==> src/rtl/nt_node_pkg.sv <==
// Shared types and default parameters for the Nt_Node serial monitor.
package nt_node_pkg;

    typedef enum logic [1:0] {
        ST_IDLE  = 2'd0,
        ST_ARMED = 2'd1,
        ST_FIRED = 2'd2
    } state_e;

    localparam int         DEF_WIDTH   = 8;
    localparam logic [7:0] DEF_PATTERN = 8'hA5;
    localparam int         DEF_THRESH  = 3;
    localparam int         DEF_CNT_W   = 4;

endpackage

==> src/rtl/nt_node_out_buf.sv <==
// Single-entry valid/ready holding register; a capture that finds the slot
// still occupied (and not being drained) is dropped and flagged sticky.
module nt_node_out_buf #(
    parameter int W = 8
) (
    input  logic         clk,
    input  logic         rst,
    input  logic         clr,
    input  logic         cap_valid,
    input  logic [W-1:0] cap_data,
    input  logic         ready,
    output logic [W-1:0] data_o,
    output logic         valid_o,
    output logic         ovf_o
);

    logic [W-1:0] data_q, data_d;
    logic         valid_q, valid_d;
    logic         ovf_q, ovf_d;

    always_comb begin
        data_d  = data_q;
        valid_d = valid_q;
        ovf_d   = ovf_q;
        if (clr) begin
            data_d  = '0;
            valid_d = 1'b0;
            ovf_d   = 1'b0;
        end else if (cap_valid) begin
            if (!valid_q || ready) begin
                data_d  = cap_data;
                valid_d = 1'b1;
            end else begin
                ovf_d = 1'b1;
            end
        end else if (valid_q && ready) begin
            valid_d = 1'b0;
        end
    end

    always_ff @(posedge clk or posedge rst) begin
        if (rst) begin
            data_q  <= '0;
            valid_q <= 1'b0;
            ovf_q   <= 1'b0;
        end else begin
            data_q  <= data_d;
            valid_q <= valid_d;
            ovf_q   <= ovf_d;
        end
    end

    assign data_o  = data_q;
    assign valid_o = valid_q;
    assign ovf_o   = ovf_q;

endmodule

==> src/rtl/nt_node_seq_monitor.sv <==
// Serial observation stage: deserialises I2203 into words and fires a
// one-shot trigger once a sliding-window pattern has matched THRESH times.
module nt_node_seq_monitor
    import nt_node_pkg::*;
#(
    parameter int               WIDTH   = DEF_WIDTH,
    parameter logic [WIDTH-1:0] PATTERN = WIDTH'(DEF_PATTERN),
    parameter int               THRESH  = DEF_THRESH,
    parameter int               CNT_W   = DEF_CNT_W
) (
    input  logic             I1294,
    input  logic             I1301,
    input  logic             I2203,
    input  logic             din_en,
    input  logic             clr,
    output logic [WIDTH-1:0] word_o,
    output logic             word_valid,
    input  logic             word_ready,
    output logic [CNT_W-1:0] match_cnt,
    output logic             trig,
    output logic             fired,
    output logic             ovf
);

    localparam int BC_W   = $clog2(WIDTH);
    localparam int FILL_W = $clog2(WIDTH + 1);

    localparam logic [BC_W-1:0]   BC_LAST   = BC_W'(WIDTH - 1);
    localparam logic [BC_W-1:0]   BC_ONE    = BC_W'(1);
    localparam logic [FILL_W-1:0] FILL_FULL = FILL_W'(WIDTH);
    localparam logic [FILL_W-1:0] FILL_ONE  = FILL_W'(1);
    localparam logic [CNT_W-1:0]  CNT_MAX   = '1;
    localparam logic [CNT_W-1:0]  CNT_ONE   = CNT_W'(1);
    localparam logic [CNT_W-1:0]  CNT_THR   = CNT_W'(THRESH);

    logic [WIDTH-1:0]  sreg_q, sreg_d, sreg_sh;
    logic [BC_W-1:0]   bit_cnt_q, bit_cnt_d;
    logic [FILL_W-1:0] fill_q, fill_d;
    logic [CNT_W-1:0]  cnt_q, cnt_d;
    state_e            state_q, state_d;
    logic              trig_q, trig_d;
    logic              fired_q, fired_d;
    logic              capture;

    always_comb begin
        sreg_sh   = {sreg_q[WIDTH-2:0], I2203};
        sreg_d    = sreg_q;
        bit_cnt_d = bit_cnt_q;
        fill_d    = fill_q;
        cnt_d     = cnt_q;
        state_d   = state_q;
        capture   = 1'b0;

        if (din_en) begin
            sreg_d    = sreg_sh;
            bit_cnt_d = (bit_cnt_q == BC_LAST) ? '0 : bit_cnt_q + BC_ONE;
            fill_d    = (fill_q == FILL_FULL) ? fill_q : fill_q + FILL_ONE;
            capture   = (bit_cnt_q == BC_LAST);
            // The window is only meaningful once it holds WIDTH real bits.
            if ((fill_d == FILL_FULL) && (sreg_sh == PATTERN) && (cnt_q != CNT_MAX))
                cnt_d = cnt_q + CNT_ONE;
        end

        case (state_q)
            ST_IDLE:  if (din_en && (fill_d == FILL_FULL))
                          state_d = (cnt_d >= CNT_THR) ? ST_FIRED : ST_ARMED;
            ST_ARMED: if (cnt_d >= CNT_THR) state_d = ST_FIRED;
            ST_FIRED: state_d = ST_FIRED;
            default:  state_d = ST_IDLE;
        endcase

        if (clr) begin
            sreg_d    = '0;
            bit_cnt_d = '0;
            fill_d    = '0;
            cnt_d     = '0;
            state_d   = ST_IDLE;
            capture   = 1'b0;
        end

        trig_d  = (state_d == ST_FIRED) && (state_q != ST_FIRED);
        fired_d = (state_d == ST_FIRED);
    end

    always_ff @(posedge I1294 or posedge I1301) begin
        if (I1301) begin
            sreg_q    <= '0;
            bit_cnt_q <= '0;
            fill_q    <= '0;
            cnt_q     <= '0;
            state_q   <= ST_IDLE;
            trig_q    <= 1'b0;
            fired_q   <= 1'b0;
        end else begin
            sreg_q    <= sreg_d;
            bit_cnt_q <= bit_cnt_d;
            fill_q    <= fill_d;
            cnt_q     <= cnt_d;
            state_q   <= state_d;
            trig_q    <= trig_d;
            fired_q   <= fired_d;
        end
    end

    nt_node_out_buf #(.W(WIDTH)) u_out_buf (
        .clk       (I1294),
        .rst       (I1301),
        .clr       (clr),
        .cap_valid (capture),
        .cap_data  (sreg_sh),
        .ready     (word_ready),
        .data_o    (word_o),
        .valid_o   (word_valid),
        .ovf_o     (ovf)
    );

    assign match_cnt = cnt_q;
    assign trig      = trig_q;
    assign fired     = fired_q;

endmodule

==> config.mk <==
export PLATFORM = ihp-sg13g2
export DESIGN_NAME = nt_node_seq_monitor
export DESIGN_NICKNAME = d
export VERILOG_FILES = /design/src/rtl/nt_node_pkg.sv /design/src/rtl/nt_node_out_buf.sv /design/src/rtl/nt_node_seq_monitor.sv
export SDC_FILE = /design/constraint.sdc
export NUM_CORES = 1
export LEC_CHECK = 0
export BUFFER_PORTS_ARGS = -buffer_cell sg13g2_buf_4
export CORE_MARGIN = 22
export CORE_UTILIZATION = 34
export DETAILED_ROUTE_END_ITERATION = 12
export GPL_TIMING_DRIVEN = 1
export HOLD_SLACK_MARGIN = 0.06
export PLACE_DENSITY = 0.6
export REMOVE_ABC_BUFFERS = 1
export SYNTH_ARGS = -nofsm -noshare
export SYNTH_HDL_FRONTEND = slang
export SYNTH_SLANG_ARGS = --single-unit
==> constraint.sdc <==
create_clock -name I1294 -period 1.5 [get_ports I1294]
set_input_delay 0.15 -clock I1294 [delete_from_list [all_inputs] [get_ports I1294]]
set_output_delay 0.15 -clock I1294 [all_outputs]
set_load 0.005 [all_outputs]
==> ihp-sg13g2_excerpts/config.mk <==
# Some lines of ihp-sg13g2/config.mk
# A value set with ?= is a default, which the design's own settings replace.
export DONT_USE_CELLS += \
sg13g2_lgcp_1 \
sg13g2_sighold \
sg13g2_slgcp_1 \
sg13g2_dfrbp_2
export MIN_ROUTING_LAYER    ?= Metal2
export MAX_ROUTING_LAYER    ?= Metal5
==> ihp-sg13g2_excerpts/tech.lef <==
# Some lines of ihp-sg13g2/lef/sg13g2_tech.lef
LAYER Metal1
  TYPE ROUTING ;
  DIRECTION HORIZONTAL ;
  PITCH 0.42 ;
  WIDTH 0.16 ;
END Metal1
LAYER Metal2
  TYPE ROUTING ;
  DIRECTION VERTICAL ;
  PITCH 0.48 ;
  WIDTH 0.20 ;
END Metal2
LAYER Metal3
  TYPE ROUTING ;
  DIRECTION HORIZONTAL ;
  PITCH 0.42 ;
  WIDTH 0.20 ;
END Metal3
LAYER Metal4
  TYPE ROUTING ;
  DIRECTION VERTICAL ;
  PITCH 0.48 ;
  WIDTH 0.20 ;
END Metal4
LAYER Metal5
  TYPE ROUTING ;
  DIRECTION HORIZONTAL ;
  PITCH 0.42 ;
  WIDTH 0.20 ;
END Metal5
# Some lines of ihp-sg13g2/lef/sg13g2_stdcell.lef
SITE CoreSite
  CLASS CORE ;
  SIZE 0.48 BY 3.78 ;
END CoreSite
==> ihp-sg13g2_excerpts/setRC.tcl <==
# Some lines of ihp-sg13g2/setRC.tcl
# kohm/um and pF/um, for estimates until the routed wires are extracted.
set_layer_rc -layer Metal2 -resistance 2.53519E-03 -capacitance 1.69121E-04
set_layer_rc -layer Metal3 -resistance 1.54329E-03 -capacitance 1.82832E-04
set_layer_rc -layer Metal4 -resistance 6.31424E-04 -capacitance 1.66454E-04
set_layer_rc -layer Metal5 -resistance 6.84051E-04 -capacitance 8.57431E-05
set_wire_rc -signal -resistance 2.07259E-03 -capacitance 1.73072E-04
set_wire_rc -clock -resistance 2.48603E-03 -capacitance 1.44812E-04
==> ihp-sg13g2_excerpts/cells.lib <==
/* An excerpt, not the whole library; the values are those that the flow read. It holds, for a
   selection of cell families, the type with the most total area after synthesis (run 1). It also
   covers part of the worst setup path after layout (run 1). Delay tables are given for some arcs of
   that path, cut to the rows and columns near its slews and loads. Where several tables fit an
   arc's edges, the slowest sets its delay; tables that set no delay on this path are left out.
   Further tables are examples, with their first few index points only. Other cells, attributes and
   tables are omitted. */
/* ihp-sg13g2/lib/sg13g2_stdcell_typ_1p20V_25C.lib */
library (sg13g2_stdcell_typ_1p20V_25C) {
  delay_model : table_lookup;
  capacitive_load_unit (1,pf);
  leakage_power_unit : "1pW";
  time_unit : "1ns";
  voltage_unit : "1V";
  nom_temperature : 25;
  nom_voltage : 1.2;
  operating_conditions (sg13g2_stdcell_typ_1p20V_25C) {
    process : 1;
    temperature : 25;
    voltage : 1.2;
  }
  power_lut_template (POWER_7x7ds1) {
    variable_1 : input_transition_time;
    variable_2 : total_output_net_capacitance;
  }
  lu_table_template (TIMING_DELAY_7x7ds1) {
    variable_1 : input_net_transition;
    variable_2 : total_output_net_capacitance;
  }
  power_lut_template (passive_POWER_7x1ds1) {
    variable_1 : input_transition_time;
  }
  cell (sg13g2_a21oi_1) {
    area : 9.072;
    cell_leakage_power : 114.477;
    pin (Y) {
      direction : "output";
      function : "!((A1*A2)+B1)";
      timing () {
        related_pin : "A1";
        timing_sense : negative_unate;
        timing_type : combinational;
        cell_fall (TIMING_DELAY_7x7ds1) {
          index_1 ("0.0966, 0.174, 0.3294");
          index_2 ("0.001, 0.0234");
          values ( \
            "0.0686326, 0.176287", \
            "0.0868663, 0.213236", \
            "0.112125, 0.271752" \
          );
        }
      }
      internal_power () {
        related_pin : "B1";
        rise_power (POWER_7x7ds1) {
          index_1 ("0.0186, 0.0966, 0.174");
          index_2 ("0.001, 0.0234, 0.039");
          values ( \
            "0.00220478, 0.00264468, 0.0026041", \
            "0.00214634, 0.00240001, 0.00244723", \
            "0.00229774, 0.00232475, 0.00238325" \
          );
        }
      }
    }
    pin (A1) {
      direction : "input";
      capacitance : 0.00301392;
    }
    pin (A2) {
      direction : "input";
      capacitance : 0.00304949;
    }
    pin (B1) {
      direction : "input";
      capacitance : 0.00287829;
    }
  }
  cell (sg13g2_a22oi_1) {
    area : 10.8486;
    pin (Y) {
      direction : "output";
      function : "!((A1*A2)+(B1*B2))";
      timing () {
        related_pin : "B2";
        timing_sense : negative_unate;
        timing_type : combinational;
        when : "(A1 * !A2)";
        cell_fall (TIMING_DELAY_7x7ds1) {
          index_1 ("0.0186, 0.0966, 0.174");
          index_2 ("0.001, 0.0234");
          values ( \
            "0.0346027, 0.128508", \
            "0.0598503, 0.170419", \
            "0.0741788, 0.206527" \
          );
        }
      }
    }
    pin (A1) {
      direction : "input";
      capacitance : 0.00310361;
    }
    pin (A2) {
      direction : "input";
      capacitance : 0.00309569;
    }
    pin (B1) {
      direction : "input";
      capacitance : 0.00303787;
    }
    pin (B2) {
      direction : "input";
      capacitance : 0.00301539;
    }
  }
  cell (sg13g2_dfrbpq_1) {
    area : 48.9888;
    cell_leakage_power : 510.516;
    pin (Q) {
      direction : "output";
      function : "IQ";
      timing () {
        related_pin : "CLK";
        timing_sense : non_unate;
        timing_type : rising_edge;
        cell_rise (TIMING_DELAY_7x7ds1) {
          index_1 ("0.0186, 0.0966");
          index_2 ("0.001, 0.0234, 0.039");
          values ( \
            "0.156312, 0.221556, 0.264872", \
            "0.193883, 0.259702, 0.303134" \
          );
        }
      }
    }
    pin (CLK) {
      direction : "input";
      capacitance : 0.00276968;
      internal_power () {
        rise_power (passive_POWER_7x1ds1) {
          index_1 ("0.0186, 0.0966, 0.174");
          values ( \
            "0.0110468, 0.0106605, 0.0106869" \
          );
        }
      }
    }
    pin (D) {
      direction : "input";
      capacitance : 0.00141962;
    }
    pin (RESET_B) {
      direction : "input";
      capacitance : 0.00508666;
    }
    ff (IQ,IQN) {
      clear : "RESET_B'";
      clocked_on : "CLK";
      next_state : "D";
    }
  }
  cell (sg13g2_nand2_1) {
    area : 7.2576;
    cell_leakage_power : 81.2456;
    pin (Y) {
      direction : "output";
      function : "!(A*B)";
    }
    pin (A) {
      direction : "input";
      capacitance : 0.00288593;
    }
    pin (B) {
      direction : "input";
      capacitance : 0.00297812;
    }
  }
  cell (sg13g2_nor2_1) {
    area : 7.2576;
    cell_leakage_power : 82.9235;
    pin (Y) {
      direction : "output";
      function : "!(A+B)";
    }
    pin (A) {
      direction : "input";
      capacitance : 0.00304068;
    }
    pin (B) {
      direction : "input";
      capacitance : 0.00291906;
    }
  }
  cell (sg13g2_nor2b_1) {
    area : 9.072;
    pin (Y) {
      direction : "output";
      function : "!(A+!B_N)";
      timing () {
        related_pin : "B_N";
        timing_sense : positive_unate;
        timing_type : combinational;
        cell_rise (TIMING_DELAY_7x7ds1) {
          index_1 ("0.0966, 0.174");
          index_2 ("0.001, 0.0234");
          values ( \
            "0.105429, 0.236985", \
            "0.126989, 0.258726" \
          );
        }
        cell_fall (TIMING_DELAY_7x7ds1) {
          index_1 ("0.0186, 0.0966");
          index_2 ("0.001, 0.0234");
          values ( \
            "0.0589287, 0.112919", \
            "0.0923238, 0.147495" \
          );
        }
      }
    }
    pin (A) {
      direction : "input";
      capacitance : 0.00292348;
    }
    pin (B_N) {
      direction : "input";
      capacitance : 0.00226593;
    }
  }
}
### Word-level counts from Yosys, hierarchy flattened

Index checks and enable logic that the tools add are counted.

* shifts and indexed selects: 0
* bitwise gates (word level): 0
* mux-type cells: 28
* reductions and logical operators: 15
* divide/modulo/power cells: 0
* $add $sub $neg: 3
* multiply operators: 0
* equality and inequality tests: 12
* magnitude comparators: 1

Operators by type and width (count)
* $mux 4: 6
* $mux 8: 3
* $mux 7: 2
* $eq 4x4->1 const B: 3
* $mux 1: 9
* $mux 3: 3
* $add 4x1->4 const B: 2
* $eq 8x8->1 const B: 1
* $mux 2: 4
* $pmux 2 s3: 1
* $reduce_and 2->1: 3
* $reduce_bool 2->1: 3
* $logic_and 1x1->1: 5
* $eq 2x2->1 const B: 2
* $ge 4x2->1 const B: 1
* $ne 2x2->1 const B: 2
* $ne 4x4->1 const B: 1
* $add 3x1->3 const B: 1
* $eq 3x3->1 const B: 1
* $ne 3x2->1 const B: 1
* $reduce_bool 3->1: 1
* $eq 2x1->1 const B: 1
* $logic_not 2->1: 1
* $logic_not 1->1: 1
* $logic_or 1x1->1: 1

* bits in read-only memories: 0
* register bits after elaboration: 32
* bits in latches: 0
* memory bits (writable): 0
* memories kept: 0
* logic and storage cells: 69

### Logic depth before layout (Yosys ltp)

Gate-level depths: netlist (run 1).

* depth in word-level cells: 14
* mapped depth: 6
* mapped depth without buffers: 5

### Hierarchy

A second synthesis (run 1) with hierarchy kept.

* cell total of the unflattened synthesis: 153
* area total of the unflattened synthesis: 2649.0 µm²

By module, submodules not included
* nt_node_seq_monitor: instances 1, cells an instance 110, area an instance 1845.2 µm²
* nt_node_out_buf: instances 1, cells an instance 43, area an instance 803.8 µm²

### Worst setup path after synthesis (run 1)

No wires, ideal clock.

* path type: reg2reg
* start: register fill_q[0]
* end: register cnt_q[1] (netlist: match_cnt[1])
* period minus slack after synthesis: 0.978 ns
* required time: 1.382 ns
* setup slack: 0.522 ns
* cell stages (with the launch flop): 6
* data arrival time: 0.860 ns
* library setup time: 0.118 ns
* cells stage by stage: dfrbpq_1 -> nor2b_1 -> a22oi_1 -> nor4_1 -> a21oi_1 -> nor2b_1

* cells in the longest elaborated chain, start to end: 8
* elaborated cells on any way between the ends: 9

RTL lines
* from (decl): line nt_node_seq_monitor.sv:38 `logic [FILL_W-1:0] fill_q, fill_d;`
* from (signal assigned): line nt_node_seq_monitor.sv:97 `fill_q <= fill_d;`
* $add 4x1->4 or $eq 4x4->1 (tied branches): line nt_node_seq_monitor.sv:57 `fill_d = (fill_q == FILL_FULL) ? fill_q : fill_q + FILL_ONE;`
* $mux 4 *: line nt_node_seq_monitor.sv:57
* $eq 4x4->1 *: line nt_node_seq_monitor.sv:60 `if ((fill_d == FILL_FULL) && (sreg_sh == PATTERN) && (cnt_q != CNT_MAX))`
* $logic_and 1x1->1 * (2 in a row): line nt_node_seq_monitor.sv:60
* $mux 4 *: line nt_node_seq_monitor.sv:60
* $mux 4 *: line nt_node_seq_monitor.sv:54 `if (din_en) begin`
* $mux 4 *: line nt_node_seq_monitor.sv:72 `if (clr) begin`
* net cnt_d[1]: line nt_node_seq_monitor.sv:39 `logic [CNT_W-1:0] cnt_q, cnt_d;`
* to (signal assigned): line nt_node_seq_monitor.sv:98 `cnt_q <= cnt_d;`
* to (decl): line nt_node_seq_monitor.sv:39

Mark *: on every way through the listed nets, which the timed path passes. The rest lies on a longest branch.
A chain may end at the register's enable or synchronous reset.

### Worst setup path in the final report (run 1)

Ends and elaborated chain as after synthesis.

### Cells and area after synthesis (run 1), for the excerpt's cell types

Cells by type
* dfrbpq_1: count 31, total area 1518.7 µm²
* a21oi_1: count 22, total area 199.6 µm²
* nand2_1: count 26, total area 188.7 µm²
* nor2_1: count 17, total area 123.4 µm²
* nor2b_1: count 6, total area 54.4 µm²
* a22oi_1: count 1, total area 10.8 µm²
* other types (20): count 50, total area 506.2 µm²
* total: count 153, total area 2601.8 µm²

### Slew, load and delay along the final worst setup path (run 1)

Extracted parasitics: loads include the wires, and delays are computed at the effective capacitance, not at the whole load.

* path type: reg2reg
* launch clock arrival: 0.2198 ns

Arc by arc
* dfrbpq_1: pins CLK->Q, edges rise->rise, wire delay to the input 0.0000 ns, input transition 0.0369 ns, load capacitance 0.0296 pF, arc delay 0.2474 ns
* nor2b_1: pins B_N->Y, edges rise->rise, wire delay to the input 0.0005 ns, input transition 0.1256 ns, load capacitance 0.0049 pF, arc delay 0.1366 ns
* a22oi_1: pins B2->Y, edges rise->fall, wire delay to the input 0.0000 ns, input transition 0.0651 ns, load capacitance 0.0156 pF, arc delay 0.1173 ns
* nor4_1: pins B->Y, edges fall->rise, wire delay to the input 0.0002 ns, input transition 0.1191 ns, load capacitance 0.0165 pF, arc delay 0.3274 ns
* a21oi_1: pins A1->Y, edges rise->fall, wire delay to the input 0.0001 ns, input transition 0.3282 ns, load capacitance 0.0030 pF, arc delay 0.1264 ns
* nor2b_1: pins B_N->Y, edges fall->fall, wire delay to the input 0.0000 ns, input transition 0.0882 ns, load capacitance 0.0027 pF, arc delay 0.0930 ns

* data arrival time: 1.2687 ns
* required time: 1.6064 ns
* setup slack: 0.3377 ns

==> results.cfg, run 1 <==
[grt]
grt_max_degree = 9
antenna_found_initial = 0
grt_usage = 0.03854
grt_pass1_vias = 1213
grt_first_pass_wirelength_um = 7221
overflow = 0

[floorplan]
pin_count = 22
core_um2 = 7265
start_util = 0.3581
tap_cells = 0
rows = 22
die_x_um = 131.5
chipHeight_um = 131.5
die_area_um2 = 17290

[route]
wire_per_inst_um = 23.69
first_pass_iters = 4
wl_um = 4525
wl_metal2_um = 2272
drc = 0
via_count = 1136
wl_metal3_um = 2213
viasPerCell = 5.948
metal4RoutedLength_um = 39
drt-initial-drc-count = 35
antenna_left = 0

[synth]
synth_cell_types = 26
synth_seq_cells = 31
yosysWarnings = 1
synth_cells = 153
synth_commonest_cells = dfrbpq_1 (31), nand2_1 (26), a21oi_1 (22)
yosysTopAreaCellShare = 0.5837
yosys.area.top_type = dfrbpq_1
yosysMostFrequentCell = dfrbpq_1
synth_ff_type = dfrbpq_1
ys_seq_area_frac = 0.5837
avgSynthCellArea_um2 = 17.01
synth.area.top_cells = dfrbpq_1 (58%), a21oi_1 (7.7%), nand2_1 (7.3%), nor2_1 (4.7%), o21ai_1 (3.1%)
netlist_area_um2 = 2602

[clocking]
hold_buffers = 0
cts-root-buf = buf_4
clock_path_buffers = 2
cts_max_level = 3
clk_pin_slew_ps = 40
ctsResizeCount = 0
post-cts-setup-buffer-count = 0
clk_latency_ps = 220
numCtsBuffers = 9
cts_tree = built
cts.sinks = 31

[worst_hold_path]
hold_end = match_cnt[0]
hold_depth = 2
hold_path_class = input port to flop
worstHoldStart = clr

[layout]
syn_to_final_growth_pct = 18.20
drive_gt1_frac = 0.1623
fin_nets = 198
final_cell_count_no_fill = 191
insertedDiodeCount = 0
nFillCells = 458

[worst_setup_path]
worst_path_most_repeated_cell = nor2b_1
crit_chain = nor2b_1, a22oi_1, nor4_1, a21oi_1, nor2b_1
cp-start-kind = flop
r2r-start = fill_q[0]
crit_path_top_delay_cell = nor4_1
crit_arrival_ps = 1270
crit_path_max_incr_delay_ps = 330
timing.rr.end = match_cnt[1]
path_class = flop to flop
ff2ff_setup_slack_ps = 340
path_max_fanout = 7
required_ps = 1610
crit_path_end_kind = flop
worst-r2r-cell-count = 5

[sta]
period_minus_slack_ps = 1162
fmax_mhz = 860.3
worstMarginPinSlew_ps = 339.4
slew_violations = 0
report.final.hold_viol_count = 0
rsz0062_at_grt = false
maxSlewHeadroom = 0.8647
drv_fanout = 0
setup_viol_count_final = 0
fin_crit_sh = 0.7749
fin_setup_tns_ps = 0
fin_skew_ps = 3.771

[power]
ir_drop_mv = 2.082
leakagePower_nw = 273.5
powerDensity_nw_per_um2 = 523.9

[place]
post-place-cells = 181
routabilityCongestion = 0.5095
dpl.hpwl_um = 3411
portBuffers = 21

[flow_run]
drv_cap = 0

[status]
status = finished, final reports clean
## registers in the layout, summed over array words and instances, names as in the netlist, 3 cells and up
register / cells
bit_cnt_q: 3
fill_q: 4
sreg_q: 7
u_out_buf.data_o: 8
match_cnt: 4
## worst max-delay path by stage
stage,start,end,slack [ps],cells past startpoint
6_report,fill_q[0],match_cnt[1],340,5
5_1_grt,sreg_q[4],match_cnt[2],220,5
4_1_cts,sreg_q[2],match_cnt[1],330,5
3_5_place_dp,I2203,match_cnt[1],330,6
3_3_place_gp,I2203,match_cnt[1],370,6
2_1_floorplan,bit_cnt_q[1],u_out_buf.data_o[0],480,4
## through the flow
step	setup WS, ps	power [mW]	utilization	area (um2)	hold slack [ps]
floorplan	481.3	1.174	-	2526	202.7
global placement	374.5	1.204	0.4046	2939	275.8
detailed placement	332.7	1.207	0.4046	2939	282.0
CTS	328.4	1.624	0.4233	3075	74.99
global route	219.5	1.664	0.4233	3075	64.96
finish	337.7	1.611	0.4233	3075	82.37
## cell usage in the layout (no fill, tap or decap)
cell       n
xnor2_1    1
or2_1      1
and3_1     1
buf_4     30
o21ai_1    9
nand2b_1   2
or4_1      1
a22oi_1    1
nor3_1     2
and2_1     5
inv_1      6
nor2_2     1
a21oi_1   22
nand2_1   26
mux2_1     1
xor2_1     5
nand3_1    3
nand4_1    2
nor2_1    17
nor4_1     1
a21o_1     1
dfrbpq_1  31
nor2b_1    6
a221oi_1   1
buf_1     15
## logic make-up after synthesis
family          after synthesis  share of synthesized area
compound gates               34                     0.1227
xor+xnor                      6                    0.03347
flops                        31                     0.5837
simple gates                 68                     0.2134
buf+inv                      13                    0.03975
mux                           1                   0.006974
## routing by layer
metal   GRT usage  part of all wire
Metal5          0                 0
Metal3    0.06657              0.49
Metal4          0            0.0086
Metal2    0.09020              0.50
## final cells by class
type / count / area (um2) / share of cell area
Clock buffer: 9 / 130.6 / 0.04248
Clock inverter: 1 / 5.443 / 0.001770
Inverter: 5 / 27.22 / 0.008850
Multi-Input combinational cell: 109 / 979.8 / 0.3186
Sequential cell: 31 / 1519 / 0.4938
Timing Repair Buffer: 36 / 413.7 / 0.1345
## worst max-delay path: cells and delay by family, from the launching register on
family / cells / cell delay [ps]
AO/OA/AOI/OAI: 2 / 250
AND/OR/NAND/NOR: 3 / 560
flip-flops: 1 / 250
## where the power goes
| group | switching [mW] | internal (mW) |
|---|---|---|
| logic | 0.0342 | 0.0212 |
| registers | 0.00799 | 1.13 |
| clock network | 0.196 | 0.221 |
Power figures use the tool's default switching activity.
==> run 2, diff against run 1 <==
clock period = 1.15 ns   (was 1.5 ns; I/O delays follow)
==> run 2 against run 1 <==
  * Register-to-register slack got worse by 320 ps
  * Wire length barely moved
  * Final cell count rose by 4.2%
  * Sequential cell count did not move
  * Critical endpoint is now trig
==> results.cfg, run 2 (synthesized netlist as in run 1, its figures left out) <==
[worst_setup_path]
path_class = flop to flop
ff2ff_setup_slack_ps = 20
timing.rr.end = trig
r2r-start = sreg_q[6]
cp-start-kind = flop
path_max_fanout = 3
crit_path_end_kind = flop
worst-r2r-cell-count = 5
required_ps = 1250
crit_arrival_ps = 1230

[status]
status = finished, final reports clean

[grt]
antenna_found_initial = 0
grt_usage = 0.03895
grt_pass1_vias = 1186
overflow = 0
grt_first_pass_wirelength_um = 7207
grt_max_degree = 9

[floorplan]
rows = 22
pin_count = 22
core_um2 = 7265
tap_cells = 0
die_area_um2 = 17290
chipHeight_um = 131.5
start_util = 0.3581
die_x_um = 131.5

[sta]
fmax_mhz = 884.6
maxSlewHeadroom = 0.8960
fin_skew_ps = 3.231
drv_fanout = 0
rsz0062_at_grt = true
fin_ws_ps = 19.60
setup_viol_count_final = 0
slew_violations = 0
fin_crit_sh = 0.9830
report.final.hold_viol_count = 0
period_minus_slack_ps = 1130
worstMarginPinSlew_ps = 260.8

[route]
wl_um = 4522
first_pass_iters = 4
drc = 0
antenna_left = 0
wire_per_inst_um = 22.72
drt-initial-drc-count = 55
viasPerCell = 5.739
via_count = 1142

[clocking]
clk_pin_slew_ps = 40
clk_latency_ps = 220
hold_buffers = 0
cts.sinks = 31
cts_max_level = 3
clock_path_buffers = 2
cts-root-buf = buf_4
numCtsBuffers = 9
cts_tree = built

[worst_hold_path]
worstHoldStart = I2203
hold_end = u_out_buf.data_o[0]
hold_depth = 3
hold_path_class = input port to flop

[place]
routabilityCongestion = 0.5112
portBuffers = 21
dpl.hpwl_um = 3547
dp_slack_ps = 37.08

[layout]
syn_to_final_growth_pct = 21.13
fin_nets = 206
multi_input_area_um2 = 987.0
drive_gt1_frac = 0.1960
final_cell_mix = buf_4 (30), nand2_1 (26), dfrbpq_1 (25)
insertedDiodeCount = 0
nFillCells = 465
register_area_um2 = 1530
mostFrequentLayoutCell = buf_4
largest_register_ffs = 8

[power]
ir_drop_mv = 3.705
power.total_mw = 2.091
leakagePower_nw = 267.1
powerDensity_nw_per_um2 = 663.3

[flow_run]
drv_cap = 0
[run 2: cell count changes in the layout (fill, tap and decap cells not counted), sizes merged]
cell,previous run,this run
buf,45,53
[run 2: layout make-up]
class | count | share of cell area
flip-flops and latches | 31 | 0.4853
multi-input cells | 109 | 0.3132
repair buffers | 44 | 0.1497
clock buffers | 9 | 0.04145
inverters | 5 | 0.008636
clock inverters | 1 | 0.001727
[run 2: through the flow]
stage / hold slack [ps] / std cells / TNS (ps) / instance area (um2) / util
6_report: 72.30 / 199 / 0 / 3152 / 0.4338
5_1_grt: 64.54 / 199 / -40.41 / 3152 / 0.4338
4_1_cts: 63.06 / 193 / 0 / 3090 / 0.4253
3_5_place_dp: 282.2 / 183 / 0 / 2954 / 0.4066
3_3_place_gp: 275.4 / 183 / 0 / 2954 / 0.4066
2_1_floorplan: 167.7 / 145 / 0 / 2526 / -
[run 2: power breakdown]
group          switching (mW)  internal (mW)
clock network           0.241          0.288
registers              0.0110           1.48
logic                  0.0446         0.0289
total                   0.297           1.79
[run 2: per-layer routing]
layer | vias to the layer above | routed length, um | GRT usage
Metal1 | 628 | - | -
Metal2 | 512 | 2334 | 0.09128
Metal3 | 2 | 2174 | 0.06718
Metal4 | 0 | 13 | 0
Metal5 | - | 0 | 0
[run 2: worst max-delay path by stage]
stage / start / endpoint / slack, ps / cells after the start
floorplan: bit_cnt_q[1] / u_out_buf.data_o[0] / 130 / 4
finish: sreg_q[6] / trig / 20 / 5
CTS: sreg_q[1] / fired / 30 / 5
detailed placement: sreg_q[1] / fired / 40 / 5
global route: sreg_q[1] / trig / -20 / 5
global placement: sreg_q[4] / fired / 100 / 5
[run 2: critical path: stages (launching register included)]
cell	delay [ps]
dfrbpq_2	200
and2_1	90
nand4_1	190
or4_1	260
a221oi_1	180
buf_1	110
[run 2: what timing repair did]
item | in CTS | in global routing
setup endpoints to repair | 0 | 1
gates resized for setup | 0 | 8
setup buffers | 0 | 6
hold endpoints to repair | 0 | 0
==> run 3, diff against run 2 <==
PLACE_DENSITY = not set   (was 0.6)
PLACE_DENSITY_LB_ADDON = 0.3   (was not set)
==> run 3 against run 2 <==
  * First-iteration DRC count shrank 38%
  * Register-to-register slack gained 50 ps
  * Largest cell class unchanged
  * Die area is the same
  * Largest power group unchanged
  * Clock skew grew 1.2 ps
  * Clock power grew 2%
==> results.cfg, run 3 (synthesized netlist as in run 1, its figures left out) <==
[clocking]
cts-root-buf = buf_4
clk_latency_ps = 220
clock_path_buffers = 2
cts.sinks = 31
cts_max_level = 3
cts_tree = built
numCtsBuffers = 9
clk_pin_slew_ps = 40

[worst_setup_path]
path_class = flop to flop
worst-path-buf-inv = 1
cp_top_family = simple AND/OR/NAND/NOR gates
crit_path_end_kind = flop
crit_arrival_ps = 1180
r2r-start = sreg_q[4]
crit_path_top_delay_cell = dfrbpq_2
crit_path_max_incr_delay_ps = 200
path_max_fanout = 4
timing.rr.end = fired
cp.depth = 6
ff2ff_setup_slack_ps = 70
crit_chain = and2_1, nand4_1, buf_2, or4_1, a221oi_1, a21o_1
worst-r2r-cell-count = 6
required_ps = 1250
cp-start-kind = flop

[grt]
antenna_found_initial = 0
grt_pass1_vias = 1183
grt_max_degree = 9
grt_usage = 0.03854
grt_first_pass_wirelength_um = 7250
overflow = 0

[sta]
period_minus_slack_ps = 1082
fmax_mhz = 924.0
rsz0062_at_grt = false
drv_fanout = 0
worstMarginPinSlew_ps = 273.8
slew_violations = 0
fin_crit_sh = 0.9411
report.final.hold_viol_count = 0
fin_setup_tns_ps = 0
maxSlewHeadroom = 0.8908
fin_skew_ps = 4.423
setup_viol_count_final = 0

[route]
first_pass_iters = 4
via_count = 1161
wl_metal2_um = 2338
metal4RoutedLength_um = 50
wire_per_inst_um = 22.91
drc = 0
antenna_left = 0
wl_metal3_um = 2147
viasPerCell = 5.864
drt-initial-drc-count = 34
wl_um = 4537

[layout]
largest_register_ffs = 8
drive_gt1_frac = 0.2071
insertedDiodeCount = 0
nFillCells = 457
syn_to_final_growth_pct = 21.97
final_cell_area_um2 = 3173
fin_nets = 205
final_cell_mix = buf_4 (30), nand2_1 (26), dfrbpq_1 (24)
mostFrequentLayoutCell = buf_4
post-route-util = 0.4368

[floorplan]
rows = 22
die_x_um = 131.5
core_um2 = 7265
die_area_um2 = 17290
start_util = 0.3581
tap_cells = 0
chipHeight_um = 131.5
pin_count = 22

[worst_hold_path]
hold_depth = 3
worstHoldStart = I2203
hold_end = sreg_q[0]
hold_path_class = input port to flop

[power]
ir_drop_mv = 3.230
powerDensity_nw_per_um2 = 663.3
leakagePower_nw = 268.1

[place]
routabilityCongestion = 0.5075
portBuffers = 21
placed_area_um2 = 2947
dpl.hpwl_um = 3344

[status]
status = finished, final reports clean

[flow_run]
drv_cap = 0
run 3: worst max-delay path by stage:
stage | startpoint | end | slack, ps
floorplan | bit_cnt_q[1] | u_out_buf.data_o[0] | 130
global placement | sreg_q[4] | fired | 100
detailed placement | sreg_q[1] | fired | 80
CTS | sreg_q[1] | match_cnt[2] | 60
global route | sreg_q[4] | fired | 2
finish | sreg_q[4] | fired | 70
run 3: stage by stage:
step / hold WS, ps / cells / power [mW] / setup WS, ps
floorplan: 167.7 / 145 / 1.532 / 131.3
global placement: 270.8 / 182 / 1.570 / 102.5
detailed placement: 271.3 / 182 / 1.575 / 84.92
CTS: 61.05 / 193 / 2.124 / 60.89
global route: 73.90 / 198 / 2.176 / 1.780
finish: 90.37 / 198 / 2.105 / 67.77
run 3: area by class of cell:
cell class,count,area [um2],share of cell area
Sequential cell,31,1531,0.4826
Multi-Input combinational cell,109,994.3,0.3133
Clock inverter,1,5.443,0.001715
Clock buffer,9,130.6,0.04117
Inverter,5,27.22,0.008576
Timing Repair Buffer,43,484.4,0.1527
run 3: per-layer routing:
layer,track usage,part of all wire
Metal5,0,0
Metal4,0,0.011
Metal3,0.06678,0.47
Metal2,0.08993,0.52
run 3: worst min-delay path, stage by stage:
cell and delay, ps:
buf_4 60, nand2_1 40, a21oi_1 50
run 3: what timing repair did:
item / CTS / global route
hold endpoints to repair: 2 / 1
resized for setup: 0 / 9
hold buffers: 1 / 1
setup buffers: 0 / 4
setup endpoints to repair: 0 / 4
run 3: report_power, final:
group / total, mW / internal, mW / switching [mW]
Sequential: 1.49 / 1.48 / 0.0104
Clock: 0.539 / 0.288 / 0.251
Combinational: 0.0776 / 0.0323 / 0.0452
